===== src/rtl/mem_copy_pkg.sv =====
// mem_copy_pkg
//   Shared definitions for the memory copy/fill engine: FSM state encoding,
//   mode encoding and default widths for the data-memory word index and the
//   transfer length.
package mem_copy_pkg;

  // 128-word data memory; the length is one bit wider so a full-memory
  // transfer (128 words) can be requested.
  localparam int ADDR_W_DEF = 7;
  localparam int LEN_W_DEF  = 8;

  typedef enum logic [1:0] {
    ST_IDLE = 2'd0,
    ST_RD   = 2'd1,
    ST_WR   = 2'd2,
    ST_DONE = 2'd3
  } state_t;

  localparam logic MODE_COPY = 1'b0;
  localparam logic MODE_FILL = 1'b1;

endpackage


===== src/rtl/mem_copy_addr_gen.sv =====
// mem_copy_addr_gen
//   Holds the latched source/destination base addresses, the transfer length
//   and the running word index i. Produces wrapped addresses (base+i) and a
//   flag marking the last word of the transfer.
//
// Ports:
//   clk, rst_n   clock, asynchronous active-low reset
//   load         capture src_in/dst_in/len_in and clear i
//   step         advance i by one (one word written)
//   src_in       source base word index
//   dst_in       destination base word index
//   len_in       number of words in the transfer
//   src_addr     (src + i) mod 2^ADDR_W
//   dst_addr     (dst + i) mod 2^ADDR_W
//   idx          current index i (= words written so far)
//   last         i + 1 == len
module mem_copy_addr_gen #(
  parameter int ADDR_W = 7,
  parameter int LEN_W  = 8
) (
  input  logic              clk,
  input  logic              rst_n,
  input  logic              load,
  input  logic              step,
  input  logic [ADDR_W-1:0] src_in,
  input  logic [ADDR_W-1:0] dst_in,
  input  logic [LEN_W-1:0]  len_in,
  output logic [ADDR_W-1:0] src_addr,
  output logic [ADDR_W-1:0] dst_addr,
  output logic [LEN_W-1:0]  idx,
  output logic              last
);

  logic [ADDR_W-1:0] src_q, src_d;
  logic [ADDR_W-1:0] dst_q, dst_d;
  logic [LEN_W-1:0]  len_q, len_d;
  logic [LEN_W-1:0]  idx_q, idx_d;

  always_comb begin
    src_d = src_q;
    dst_d = dst_q;
    len_d = len_q;
    idx_d = idx_q;
    if (load) begin
      src_d = src_in;
      dst_d = dst_in;
      len_d = len_in;
      idx_d = '0;
    end else if (step) begin
      idx_d = idx_q + LEN_W'(1);
    end
  end

  always_ff @(posedge clk or negedge rst_n) begin
    if (!rst_n) begin
      src_q <= '0;
      dst_q <= '0;
      len_q <= '0;
      idx_q <= '0;
    end else begin
      src_q <= src_d;
      dst_q <= dst_d;
      len_q <= len_d;
      idx_q <= idx_d;
    end
  end

  // Addresses wrap naturally in ADDR_W bits; only the low bits of i matter,
  // which also makes lengths above 2^ADDR_W wrap around the memory.
  assign src_addr = src_q + idx_q[ADDR_W-1:0];
  assign dst_addr = dst_q + idx_q[ADDR_W-1:0];
  assign idx      = idx_q;

  // Compared one bit wider so i+1 cannot overflow back to zero.
  assign last = (({1'b0, idx_q}) + (LEN_W+1)'(1)) == {1'b0, len_q};

endmodule


===== src/rtl/mem_copy_engine.sv =====
// mem_copy_engine
//   Bus initiator on the single-port data memory. Copies a block of words
//   (read one cycle, write the next) or fills a block with a pattern (one
//   write per cycle) without CPU involvement. The memory reads
//   combinationally and writes on the rising edge.
//
// Ports:
//   CLK, RESETn   clock, asynchronous active-low reset
//   Start         transfer request, sampled only in IDLE
//   Mode          0 = copy, 1 = fill
//   SrcAddr       source word index (low ADDR_W bits used, copy only)
//   DstAddr       destination word index (low ADDR_W bits used)
//   Len           number of words
//   FillData      pattern written in fill mode
//   Busy          high while reading/writing (RD or WR state)
//   Done          one-cycle completion pulse
//   WordCount     words written in the current or last transfer
//   MemAddress    memory word address (upper bits always 0)
//   MemWE         memory write enable
//   MemWD         memory write data
//   MemReadData   memory read data, combinational from MemAddress
//
// All memory-side outputs decode from registered state only, so request
// inputs never reach the memory bus combinationally.
module mem_copy_engine
  import mem_copy_pkg::*;
#(
  parameter int ADDR_W = ADDR_W_DEF,
  parameter int LEN_W  = LEN_W_DEF
) (
  input  logic             CLK,
  input  logic             RESETn,
  input  logic             Start,
  input  logic             Mode,
  input  logic [31:0]      SrcAddr,
  input  logic [31:0]      DstAddr,
  input  logic [LEN_W-1:0] Len,
  input  logic [31:0]      FillData,
  output logic             Busy,
  output logic             Done,
  output logic [LEN_W-1:0] WordCount,
  output logic [31:0]      MemAddress,
  output logic             MemWE,
  output logic [31:0]      MemWD,
  input  logic [31:0]      MemReadData
);

  state_t      state_q, state_d;
  logic        mode_q, mode_d;
  logic [31:0] fill_q, fill_d;
  logic [31:0] buf_q, buf_d;

  logic              load;
  logic              step;
  logic [ADDR_W-1:0] src_addr;
  logic [ADDR_W-1:0] dst_addr;
  logic              last;

  // Upper address bits are intentionally ignored.
  logic unused_addr_bits;
  assign unused_addr_bits = ^{SrcAddr[31:ADDR_W], DstAddr[31:ADDR_W]};

  assign load = (state_q == ST_IDLE) && Start;
  assign step = (state_q == ST_WR);

  mem_copy_addr_gen #(
    .ADDR_W (ADDR_W),
    .LEN_W  (LEN_W)
  ) u_addr_gen (
    .clk      (CLK),
    .rst_n    (RESETn),
    .load     (load),
    .step     (step),
    .src_in   (SrcAddr[ADDR_W-1:0]),
    .dst_in   (DstAddr[ADDR_W-1:0]),
    .len_in   (Len),
    .src_addr (src_addr),
    .dst_addr (dst_addr),
    .idx      (WordCount),
    .last     (last)
  );

  // State register
  always_ff @(posedge CLK or negedge RESETn) begin
    if (!RESETn) begin
      state_q <= ST_IDLE;
      mode_q  <= MODE_COPY;
      fill_q  <= '0;
      buf_q   <= '0;
    end else begin
      state_q <= state_d;
      mode_q  <= mode_d;
      fill_q  <= fill_d;
      buf_q   <= buf_d;
    end
  end

  // Next-state and datapath register updates
  always_comb begin
    state_d = state_q;
    mode_d  = mode_q;
    fill_d  = fill_q;
    buf_d   = buf_q;
    unique case (state_q)
      ST_IDLE: begin
        if (Start) begin
          mode_d = Mode;
          fill_d = FillData;
          if (Len == '0)             state_d = ST_DONE;
          else if (Mode == MODE_FILL) state_d = ST_WR;
          else                        state_d = ST_RD;
        end
      end
      ST_RD: begin
        buf_d   = MemReadData;
        state_d = ST_WR;
      end
      ST_WR: begin
        if (last)                     state_d = ST_DONE;
        else if (mode_q == MODE_FILL) state_d = ST_WR;
        else                          state_d = ST_RD;
      end
      ST_DONE: state_d = ST_IDLE;
      default: state_d = ST_IDLE;
    endcase
  end

  // Outputs
  always_comb begin
    Busy       = 1'b0;
    Done       = 1'b0;
    MemWE      = 1'b0;
    MemAddress = '0;
    MemWD      = '0;
    unique case (state_q)
      ST_RD: begin
        Busy       = 1'b1;
        MemAddress = {{(32-ADDR_W){1'b0}}, src_addr};
      end
      ST_WR: begin
        Busy       = 1'b1;
        MemWE      = 1'b1;
        MemAddress = {{(32-ADDR_W){1'b0}}, dst_addr};
        MemWD      = (mode_q == MODE_FILL) ? fill_q : buf_q;
      end
      ST_DONE: Done = 1'b1;
      default: ;
    endcase
  end

endmodule


===== config.mk =====
export PLATFORM = ihp-sg13g2
export DESIGN_NAME = mem_copy_engine
export DESIGN_NICKNAME = d
export VERILOG_FILES = /design/src/rtl/mem_copy_pkg.sv /design/src/rtl/mem_copy_addr_gen.sv /design/src/rtl/mem_copy_engine.sv
export SDC_FILE = /design/constraint.sdc
export NUM_CORES = 1
export LEC_CHECK = 0
export BUFFER_PORTS_ARGS = -buffer_cell sg13g2_buf_2
export CORE_AREA = 35 35 179 182
export DETAILED_ROUTE_END_ITERATION = 6
export DIE_AREA = 0 0 214 217
export GPL_TIMING_DRIVEN = 1
export HOLD_SLACK_MARGIN = 0.05
export PLACE_DENSITY = 0.77
export SYNTH_ARGS = -nofsm -noshare
export SYNTH_HDL_FRONTEND = slang
export SYNTH_SLANG_ARGS = --single-unit

===== constraint.sdc =====
create_clock -name CLK -period 1.35 [get_ports CLK]
set_input_delay 0.0675 -clock CLK [delete_from_list [all_inputs] [get_ports CLK]]
set_output_delay 0.0675 -clock CLK [all_outputs]
set_load 0.005 [all_outputs]

==> results.yml, run 1 <==
global_route:
  antenna_found_initial: 0
  grt_usage: 0.0708
  grt_max_degree: 17
  grt-ovfl-total: 0
  grt_pass1_wl_um: 36700
  grt_pass1_vias: 4720
power:
  p_leak_nw: 584
  peakVddDrop_mv: 13.4
  power_density_nw_per_um2: 1060
sta:
  whs_ps: 74.0
  fin_crit_sh: 1.25
  maxSlewHeadroom: 0.904
  finalHoldViolations: 0
  worst_clock_skew_ps: 6.94
  finalMaxSlewViolations: 0
  rsz0062_at_grt: "true"
  period_minus_slack_ps: 1680
  worstMarginPinSlew_ps: 241
  setup_slack_ps: -332
  final-setup-viol-count: 7
  drv_fanout: 1
  max_freq_mhz: 594
routing:
  drt_first_pass_iters: 4
  drc: 0
  num_vias: 4731
  wl_um: 25600
  drtAntennaViolNets: 0
  drt_iter0_drc: 201
  wire_per_inst_um: 31.3
  viasPerCell: 5.79
cts:
  htree_levels: 4
  path_clk_slew_ps: 30
  cts_tree: "built"
  root_buffer: "buf_8"
  numCtsBuffers: 17
  insertion_delay_ps: 300
  cts_num_sinks: 97
  clockBufferDepth: 2
cells_and_area:
  seq_area_um2: 4760
  final_cell_mix: "156 x buf_2, 94 x dfrbpq_1, 93 x mux2_1"
  diodes: 0
  drive_gt1_frac: 0.246
  multiInputGateArea_um2: 3960
  nets: 944
  layout_commonest_cell: "buf_2"
  fillers: 941
  area_delta_synth_final_pct: 43.3
synth:
  synth.distinct_cells: 31
  synth_top_area_share: 0.511
  seq_area_frac_synth: 0.511
  synth_compound_area_frac: 0.0789
  syn_area_um2: 9290
  avgSynthCellArea_um2: 18.7
  synth_xor_area_frac: 0.0250
  synth_ff_type: "dfrbpq_1"
  synth.area.top_cells: "dfrbpq_1 51%, mux2_1 19%, a21oi_1 4.4%, nand2_1 4.4%, buf_1 3.7%"
  synth_area_leader_cell: "dfrbpq_1"
  netlist_instances: 496
  ys_ff_latch: 97
  yosysWarnings: 1
  synth-simple-area-share: 0.128
  synthMuxAreaShare: 0.187
  synth_comb_area_leader: "multiplexers"
placed_design:
  place_ws_ps: -53.1
  gp_congestion: 0.550
  hpwl_um: 18900
  port_buffers: 139
worst_setup_path:
  path_max_fanout: 4
  critPathArrivalTime_ps: 1610
  worstPathRequired_ps: 1280
  path_common_cell: "buf_2"
  end_kind: "output pin"
  cp-start-kind: "flop"
  slowest_delay_ps: 190
  crit_path_cell_trace: "nand2b_2 > mux2_1 > o21ai_1 > buf_2 > buf_8 > nand4_1 > and4_1 > buf_1 > xnor2_1 > nor2_1 > buf_2"
  slowest_stage: "dfrbpq_1"
  criticalPathCategory: "flop to output pin"
floorplanning:
  die_area_um2: 46400
  die_x_um: 214
  die_h_um: 217
  core_area_um2: 20600
  num_tap_cells: 0
  rows: 38
  start_util: 0.451
  io-pin-count: 215
status:
  status: "finished, violations left"
  violations: "fanout limit, setup timing"
worst_hold_path:
  hp-class: "input pin to flop"
run:
  drv_cap: 0
-- kinds of logic after synthesis --
logic type	Yosys count
flops	97
xor+xnor	16
compound gates	76
buf+inv	70
mux	96
other cells	1
simple gates	140
-- critical path, delay by kind of cell (launching register included) --
kind | cells | cell delay (ps)
muxes | 1 | 170
xor gates and xnor gates | 1 | 90
DFF | 1 | 190
AOI/OAI and AO/OA | 1 | 90
buffers and inverters | 4 | 370
and+or+nand+nor | 4 | 420
-- metrics by stage --
step                      total power [mW]  instances  area (um2)   util  setup TNS, ps
after floorplan                       9.24        520        9470      -          -6.55
after global placement                10.6        682       10800  0.523          -14.7
after detailed placement              10.8        682       10800  0.523          -81.9
after CTS                             14.0        813       13200  0.642          -1610
after global routing                  14.8        817       13300  0.646          -3130
final                                 14.1        817       13300  0.646          -1630
-- area by class of cell --
class / count / share of cell area
sequential: 97 / 0.357
clock inverter: 15 / 0.00613
inverter: 10 / 0.00422
timing repair buffer: 325 / 0.265
clock buffer: 17 / 0.0563
multi-input combinational: 328 / 0.297
tie: 25 / 0.0136
-- timing repair --
action                                  CTS  global route
endpoints found under the setup margin   35            32
hold buffers                             88             0
cloned                                    0             0
pin swaps                                 9             8
hold endpoints to repair                 92             0
setup buffers                            11             4
resized for setup                        22            13
-- worst paths after layout --
check,from,to,slack [ps],cells past startpoint
worst min-delay path,Start,state_q[1]$_DFFE_PN0P_,70,5
worst max-delay path,state_q[0]$_DFFE_PN0P_,MemAddress[4],-330,11
max in group asynchronous,RESETn,buf_q[18]$_DFFE_PN0P_,490,4
worst min register to register,fill_q[1]$_DFFE_PN0P_,fill_q[1]$_DFFE_PN0P_,320,1
min in group asynchronous,RESETn,u_addr_gen.src_q[4]$_DFFE_PN0P_,380,2
worst max register to register,u_addr_gen.idx[0]$_DFFE_PN0P_,state_q[1]$_DFFE_PN0P_,0,7
-- Yosys cell counts, types with 4 or more instances --
cell type	count
inv_1	9
nand2_1	56
buf_8	7
dfrbpq_1	97
o21ai_1	19
nand2b_1	34
nand3_1	7
a21oi_1	45
a22oi_1	4
a221oi_1	4
a21o_1	4
nor2b_1	5
and4_1	4
nor2_1	14
buf_1	47
xor2_1	4
mux2_1	96
and2_1	4
xnor2_1	12
-- where the power goes --
| part | total, mW | internal [mW] | switching, mW |
|---|---|---|---|
| clock | 2.71 | 1.81 | 0.901 |
| combinational | 5.04 | 2.77 | 2.27 |
| sequential | 6.35 | 5.78 | 0.570 |
-- sequential cells by signal, indices dropped and copies added, names as in the netlist --
signal	count
buf_q	32
fill_q	32
u_addr_gen.idx	8
u_addr_gen.len_q	8
u_addr_gen.dst_q	7
u_addr_gen.src_q	7
state_q	2
mode_q	1
-- routing by layer --
layer / vias up / wire, um / track usage
Metal1: 2359 / - / -
Metal2: 2234 / 14800 / 0.192
Metal3: 136 / 9910 / 0.0986
Metal4: 2 / 802 / 0.00212
Metal5: - / 16 / 0
(Power assumes the default switching activity.)
==> run 2: changes to the inputs <==
--- a/config.mk
+++ b/config.mk
@@ -6,12 +6,13 @@
 export NUM_CORES = 1
 export LEC_CHECK = 0
 export BUFFER_PORTS_ARGS = -buffer_cell sg13g2_buf_2
-export CORE_AREA = 35 35 179 182
+export CORE_AREA = 35 35 177 180
+export CTS_BUF_LIST = sg13g2_buf_4
 export DETAILED_ROUTE_END_ITERATION = 6
-export DIE_AREA = 0 0 214 217
+export DIE_AREA = 0 0 212 215
 export GPL_TIMING_DRIVEN = 1
 export HOLD_SLACK_MARGIN = 0.05
-export PLACE_DENSITY = 0.77
+export PLACE_DENSITY = 0.79
 export SYNTH_ARGS = -nofsm -noshare
 export SYNTH_HDL_FRONTEND = slang
 export SYNTH_SLANG_ARGS = --single-unit
==> run 2 against run 1 <==
The flow still finishes with violations (fanout limit, setup timing). Global-route usage barely moved. Sequential power about the same. Total power decreased by 11%. Count of clock-buffer cells in the layout unchanged. Sequential share of layout area up 1.3 points.
==> results.yml, run 2 (synthesized netlist as in run 1, its figures left out) <==
global_route:
  grt-ovfl-total: 0
  grt_pass1_vias: 4721
  grt_pass1_wl_um: 35500
  antenna_found_initial: 0
  grt_usage: 0.0706
  grt_max_degree: 17
routing:
  num_vias: 4650
  viasPerCell: 5.70
  wl_um: 25400
  drtAntennaViolNets: 0
  drt_first_pass_iters: 4
  drt_iter0_drc: 273
  wire_per_inst_um: 31.1
  drc: 0
floorplanning:
  start_util: 0.469
  num_tap_cells: 0
  core_area_um2: 19800
  die_area_um2: 45600
  rows: 37
  io-pin-count: 215
  die_h_um: 215
  die_x_um: 212
worst_setup_path:
  path_common_cell: "buf_2"
  slowest_delay_ps: 190
  worstPathRequired_ps: 1280
  crit_path_cell_trace: "nand2b_2 > mux2_1 > o21ai_1 > buf_2 > buf_2 > a21oi_2 > o21ai_1 > a221oi_1 > nor4_2 > buf_2"
  crit_buf_inv: 3
  slowest_stage: "dfrbpq_1"
  cp-start-kind: "flop"
  path_max_fanout: 4
  end_kind: "output pin"
  criticalPathCategory: "flop to output pin"
  path_delay_family: "compound AO/OA/AOI/OAI gates"
  critPathArrivalTime_ps: 1640
sta:
  worstMarginPinSlew_ps: 228
  period_minus_slack_ps: 1710
  whs_ps: 65.6
  final-setup-viol-count: 8
  drv_fanout: 1
  fin_crit_sh: 1.26
  finalMaxSlewViolations: 0
  worst_clock_skew_ps: 7.89
  max_freq_mhz: 587
  rsz0062_at_grt: "true"
  setup_slack_ps: -355
  finalHoldViolations: 0
  maxSlewHeadroom: 0.909
cts:
  numCtsBuffers: 17
  cts_num_sinks: 97
  root_buffer: "buf_4"
  htree_levels: 4
  path_clk_slew_ps: 50
  insertion_delay_ps: 300
  cts_tree: "built"
  clockBufferDepth: 2
placed_design:
  hpwl_um: 19400
  port_buffers: 139
  dpl.cell_count: 684
  gp_congestion: 0.533
  place_ws_ps: -23.6
run:
  drv_cap: 0
power:
  power_density_nw_per_um2: 976
  p_leak_nw: 550
  p_total_mw: 12.5
  peakVddDrop_mv: 12.0
status:
  violations: "fanout limit, setup timing"
  status: "finished, violations left"
cells_and_area:
  nets: 943
  diodes: 0
  area_delta_synth_final_pct: 38.1
  layout_commonest_cell: "buf_2"
  fin_cells: 816
  drive_gt1_frac: 0.250
  final_cell_mix: "154 x buf_2, 94 x mux2_1, 93 x dfrbpq_1"
  utilization: 0.648
  reg.largest.list: "buf_q (32), fill_q (32)"
worst_hold_path:
  hp-class: "input pin to flop"
## run 2: cell types whose count changed in the layout (fill, tap and decap cells not counted)
cell,delta
buf_2,-2
dfrbpq_1,-1
a21oi_2,+1
mux2_1,+1
nor2_1,-1
mux2_2,-1
dfrbpq_2,+1
a21oi_1,-1
buf_16,-16
buf_4,+18
nor2_2,+1
buf_1,-1
nor2b_2,+1
nor2b_1,-1
## run 2: power breakdown
part           internal, mW  switching (mW)
clock network         0.494           0.657
logic                  2.78            2.27
registers              5.76           0.570
total                  9.03            3.50
## run 2: path summary, 6_finish.rpt
path / depth (start not counted) / startpoint / end / slack [ps]
max reg2reg: 8 / u_addr_gen.idx[0]$_DFFE_PN0P_ / state_q[0]$_DFFE_PN0P_ / -60
max: 10 / state_q[0]$_DFFE_PN0P_ / MemAddress[5] / -360
min: 5 / Start / state_q[1]$_DFFE_PN0P_ / 70
min in group asynchronous: 2 / RESETn / buf_q[4]$_DFFE_PN0P_ / 390
max in group asynchronous: 4 / RESETn / buf_q[24]$_DFFE_PN0P_ / 470
min reg2reg: 1 / fill_q[31]$_DFFE_PN0P_ / fill_q[31]$_DFFE_PN0P_ / 320
## run 2: cell type report
class                      instances  area [um2]
clock buffer                      17         247
clock inverter                    15        81.6
fill                             895        6970
inverter                          10        56.2
multi-input combinational        328        3970
sequential                        97        4760
tie                               25         181
timing repair buffer             324        3550
## run 2: worst reg2reg max path: cells and delay by family, from the launching register on
kind	cells	stage delay (ps)
and+or+nand+nor	5	730
xor gates and xnor gates	1	120
AOI/OAI and AO/OA	1	150
DFF	1	230
buffers and inverters	1	80
## run 2: layer usage
metal	GRT usage	wire, um
Metal2	0.183	14200
Metal3	0.102	10100
Metal4	0.00673	1080
Metal5	0	0
## run 2: per-stage QoR
stage	cell area (um2)	TNS [ps]
3_3_place_gp	10800	0
2_1_floorplan	9470	-6.55
6_report	12800	-1610
3_5_place_dp	10800	-65.6
4_1_cts	12600	-2830
5_1_grt	12800	-3450
## run 2: timing repair
action | CTS | global route
pin swaps | 7 | 10
setup buffers | 3 | 10
endpoints found under the hold margin | 89 | 0
gates resized for setup | 15 | 30
hold buffers | 88 | 0
setup endpoints to repair | 37 | 40
==> run 3: changes to the inputs <==
--- a/config.mk
+++ b/config.mk
@@ -6,13 +6,14 @@
 export NUM_CORES = 1
 export LEC_CHECK = 0
 export BUFFER_PORTS_ARGS = -buffer_cell sg13g2_buf_2
-export CORE_AREA = 35 35 177 180
+export CORE_AREA = 35 35 189 192
 export CTS_BUF_LIST = sg13g2_buf_4
 export DETAILED_ROUTE_END_ITERATION = 6
-export DIE_AREA = 0 0 212 215
+export DIE_AREA = 0 0 224 227
 export GPL_TIMING_DRIVEN = 1
 export HOLD_SLACK_MARGIN = 0.05
-export PLACE_DENSITY = 0.79
+export PLACE_DENSITY = 0.69
+export SETUP_SLACK_MARGIN = 0.3
 export SYNTH_ARGS = -nofsm -noshare
 export SYNTH_HDL_FRONTEND = slang
 export SYNTH_SLANG_ARGS = --single-unit
==> run 3 against run 2 <==
Critical path depth unchanged. Die area up 12%. Flip-flop and latch count is the same. Critical path type unchanged. Via count decreased by 0.32%. Register-to-register slack worse by 50 ps. The flow still finishes with violations (fanout limit, setup timing). Clock power barely moved. Fmax is 1.1% higher. Setup slack gained 19 ps.
==> results.yml, run 3 (synthesized netlist as in run 1, its figures left out) <==
cells_and_area:
  drive_gt1_frac: 0.298
  seq_area_um2: 4760
  reg.largest.list: "buf_q (32), fill_q (32)"
  fillers: 1170
  layout_commonest_cell: "buf_2"
  multiInputGateArea_um2: 4010
  final_cell_mix: "159 x buf_2, 92 x mux2_1, 91 x dfrbpq_1"
  diodes: 0
  nets: 957
  area_delta_synth_final_pct: 43.8
  finalInstanceArea_um2: 13400
  fin_cells: 830
sta:
  rsz0062_at_grt: "true"
  finalMaxSlewViolations: 0
  drv_fanout: 1
  tns_ps: -1860
  final-setup-viol-count: 16
  max_freq_mhz: 593
  period_minus_slack_ps: 1690
  maxSlewHeadroom: 0.903
  fin_crit_sh: 1.25
  finalHoldViolations: 0
  worstMarginPinSlew_ps: 244
  worst_clock_skew_ps: 6.28
  setup_slack_ps: -336
floorplanning:
  rows: 40
  io-pin-count: 215
  start_util: 0.400
  die_h_um: 227
  num_tap_cells: 0
  core_area_um2: 23200
  die_area_um2: 50800
  die_x_um: 224
status:
  status: "finished, violations left"
  violations: "fanout limit, setup timing"
routing:
  wl_metal4_um: 813
  wire_per_inst_um: 31.1
  drt_first_pass_iters: 4
  drtAntennaViolNets: 0
  metal2_length_um: 15200
  viasPerCell: 5.58
  drt_iter0_drc: 269
  num_vias: 4635
  routed-wl-metal3_um: 9810
  drc: 0
  wl_um: 25800
placed_design:
  port_buffers: 139
  gp_congestion: 0.544
  dpl.cell_count: 678
  place_area_um2: 10800
  place_ws_ps: -7.88
  hpwl_um: 19700
global_route:
  antenna_found_initial: 0
  grt_max_degree: 17
  grt_pass1_wl_um: 36900
  grt-ovfl-total: 0
  grt_usage: 0.0651
  grt_pass1_vias: 4790
worst_hold_path:
  hp-class: "input pin to flop"
cts:
  cts_num_sinks: 97
  cts_tree: "built"
  path_clk_slew_ps: 50
  numCtsBuffers: 17
  htree_levels: 4
  root_buffer: "buf_4"
  clockBufferDepth: 2
  insertion_delay_ps: 300
worst_setup_path:
  critPathArrivalTime_ps: 1620
  slowest_stage: "dfrbpq_1"
  slowest_delay_ps: 190
  worstPathRequired_ps: 1280
  end_kind: "output pin"
  cp-start-kind: "flop"
  criticalPathCategory: "flop to output pin"
  crit_path_cell_trace: "nand2b_2 > mux2_1 > o21ai_1 > buf_2 > buf_8 > nand4_1 > and4_1 > xnor2_1 > nor2_1 > buf_2"
  path_common_cell: "buf_2"
  path_max_fanout: 4
run:
  drv_cap: 0
power:
  power_density_nw_per_um2: 982
  peakVddDrop_mv: 12.8
  p_leak_nw: 740
==> run 3: changes by cell type in the layout (fill, tap and decap cells not counted), sizes merged <==
cell | before | now
buf | 253 | 267
==> run 3: area by class of cell <==
class / count / area share
flip-flops and latches: 97 / 0.356
tie cells: 25 / 0.0136
multi-input cells: 328 / 0.300
inverters: 10 / 0.00543
clock inverters: 15 / 0.00611
repair buffers: 338 / 0.300
clock buffers: 17 / 0.0185
==> run 3: worst paths after layout <==
check | start | to | slack, ps | cells past startpoint
worst max-delay path | state_q[0]$_DFFE_PN0P_ | MemAddress[4] | -340 | 10
worst min-delay path | Start | u_addr_gen.idx[6]$_DFFE_PN0P_ | 90 | 4
worst max register to register | u_addr_gen.idx[0]$_DFFE_PN0P_ | state_q[1]$_DFFE_PN0P_ | -110 | 10
worst min register to register | fill_q[1]$_DFFE_PN0P_ | fill_q[1]$_DFFE_PN0P_ | 320 | 1
max in group asynchronous | RESETn | fill_q[11]$_DFFE_PN0P_ | 550 | 4
min in group asynchronous | RESETn | buf_q[26]$_DFFE_PN0P_ | 350 | 2
==> run 3: power breakdown <==
part           internal, mW  switching [mW]
registers              5.76           0.560
clock network         0.494           0.665
logic                  3.26            2.39
==> run 3: layer usage <==
metal	up-vias	part of all wire	track usage
Metal5	-	0.00023	0
Metal4	2	0.031	0.00161
Metal3	138	0.38	0.0905
Metal2	2112	0.59	0.178
Metal1	2383	-	-
==> run 3: worst max-delay path: cells and delay by family, from the launching register on <==
family | cells | cell delay [ps]
AOI/OAI and AO/OA | 1 | 90
xor gates and xnor gates | 1 | 100
buffers and inverters | 3 | 310
DFF | 1 | 190
muxes | 1 | 150
and+or+nand+nor | 4 | 500
==> run 3: stage by stage <==
step / util / power [mW] / hold slack [ps]
final: 0.576 / 13.1 / 88.0
after global routing: 0.576 / 13.9 / 76.3
after CTS: 0.555 / 12.5 / 68.7
after detailed placement: 0.465 / 10.8 / 258
after global placement: 0.465 / 10.7 / 258
after floorplan: - / 9.27 / 165
==> run 3: timing repair <==
item                                   in CTS  in global routing
setup buffers                              17                 15
setup endpoints to repair                 123                127
endpoints found under the hold margin      89                  0
hold buffers                               88                  0
pin swaps                                   7                 17
resized for setup                          59                 54
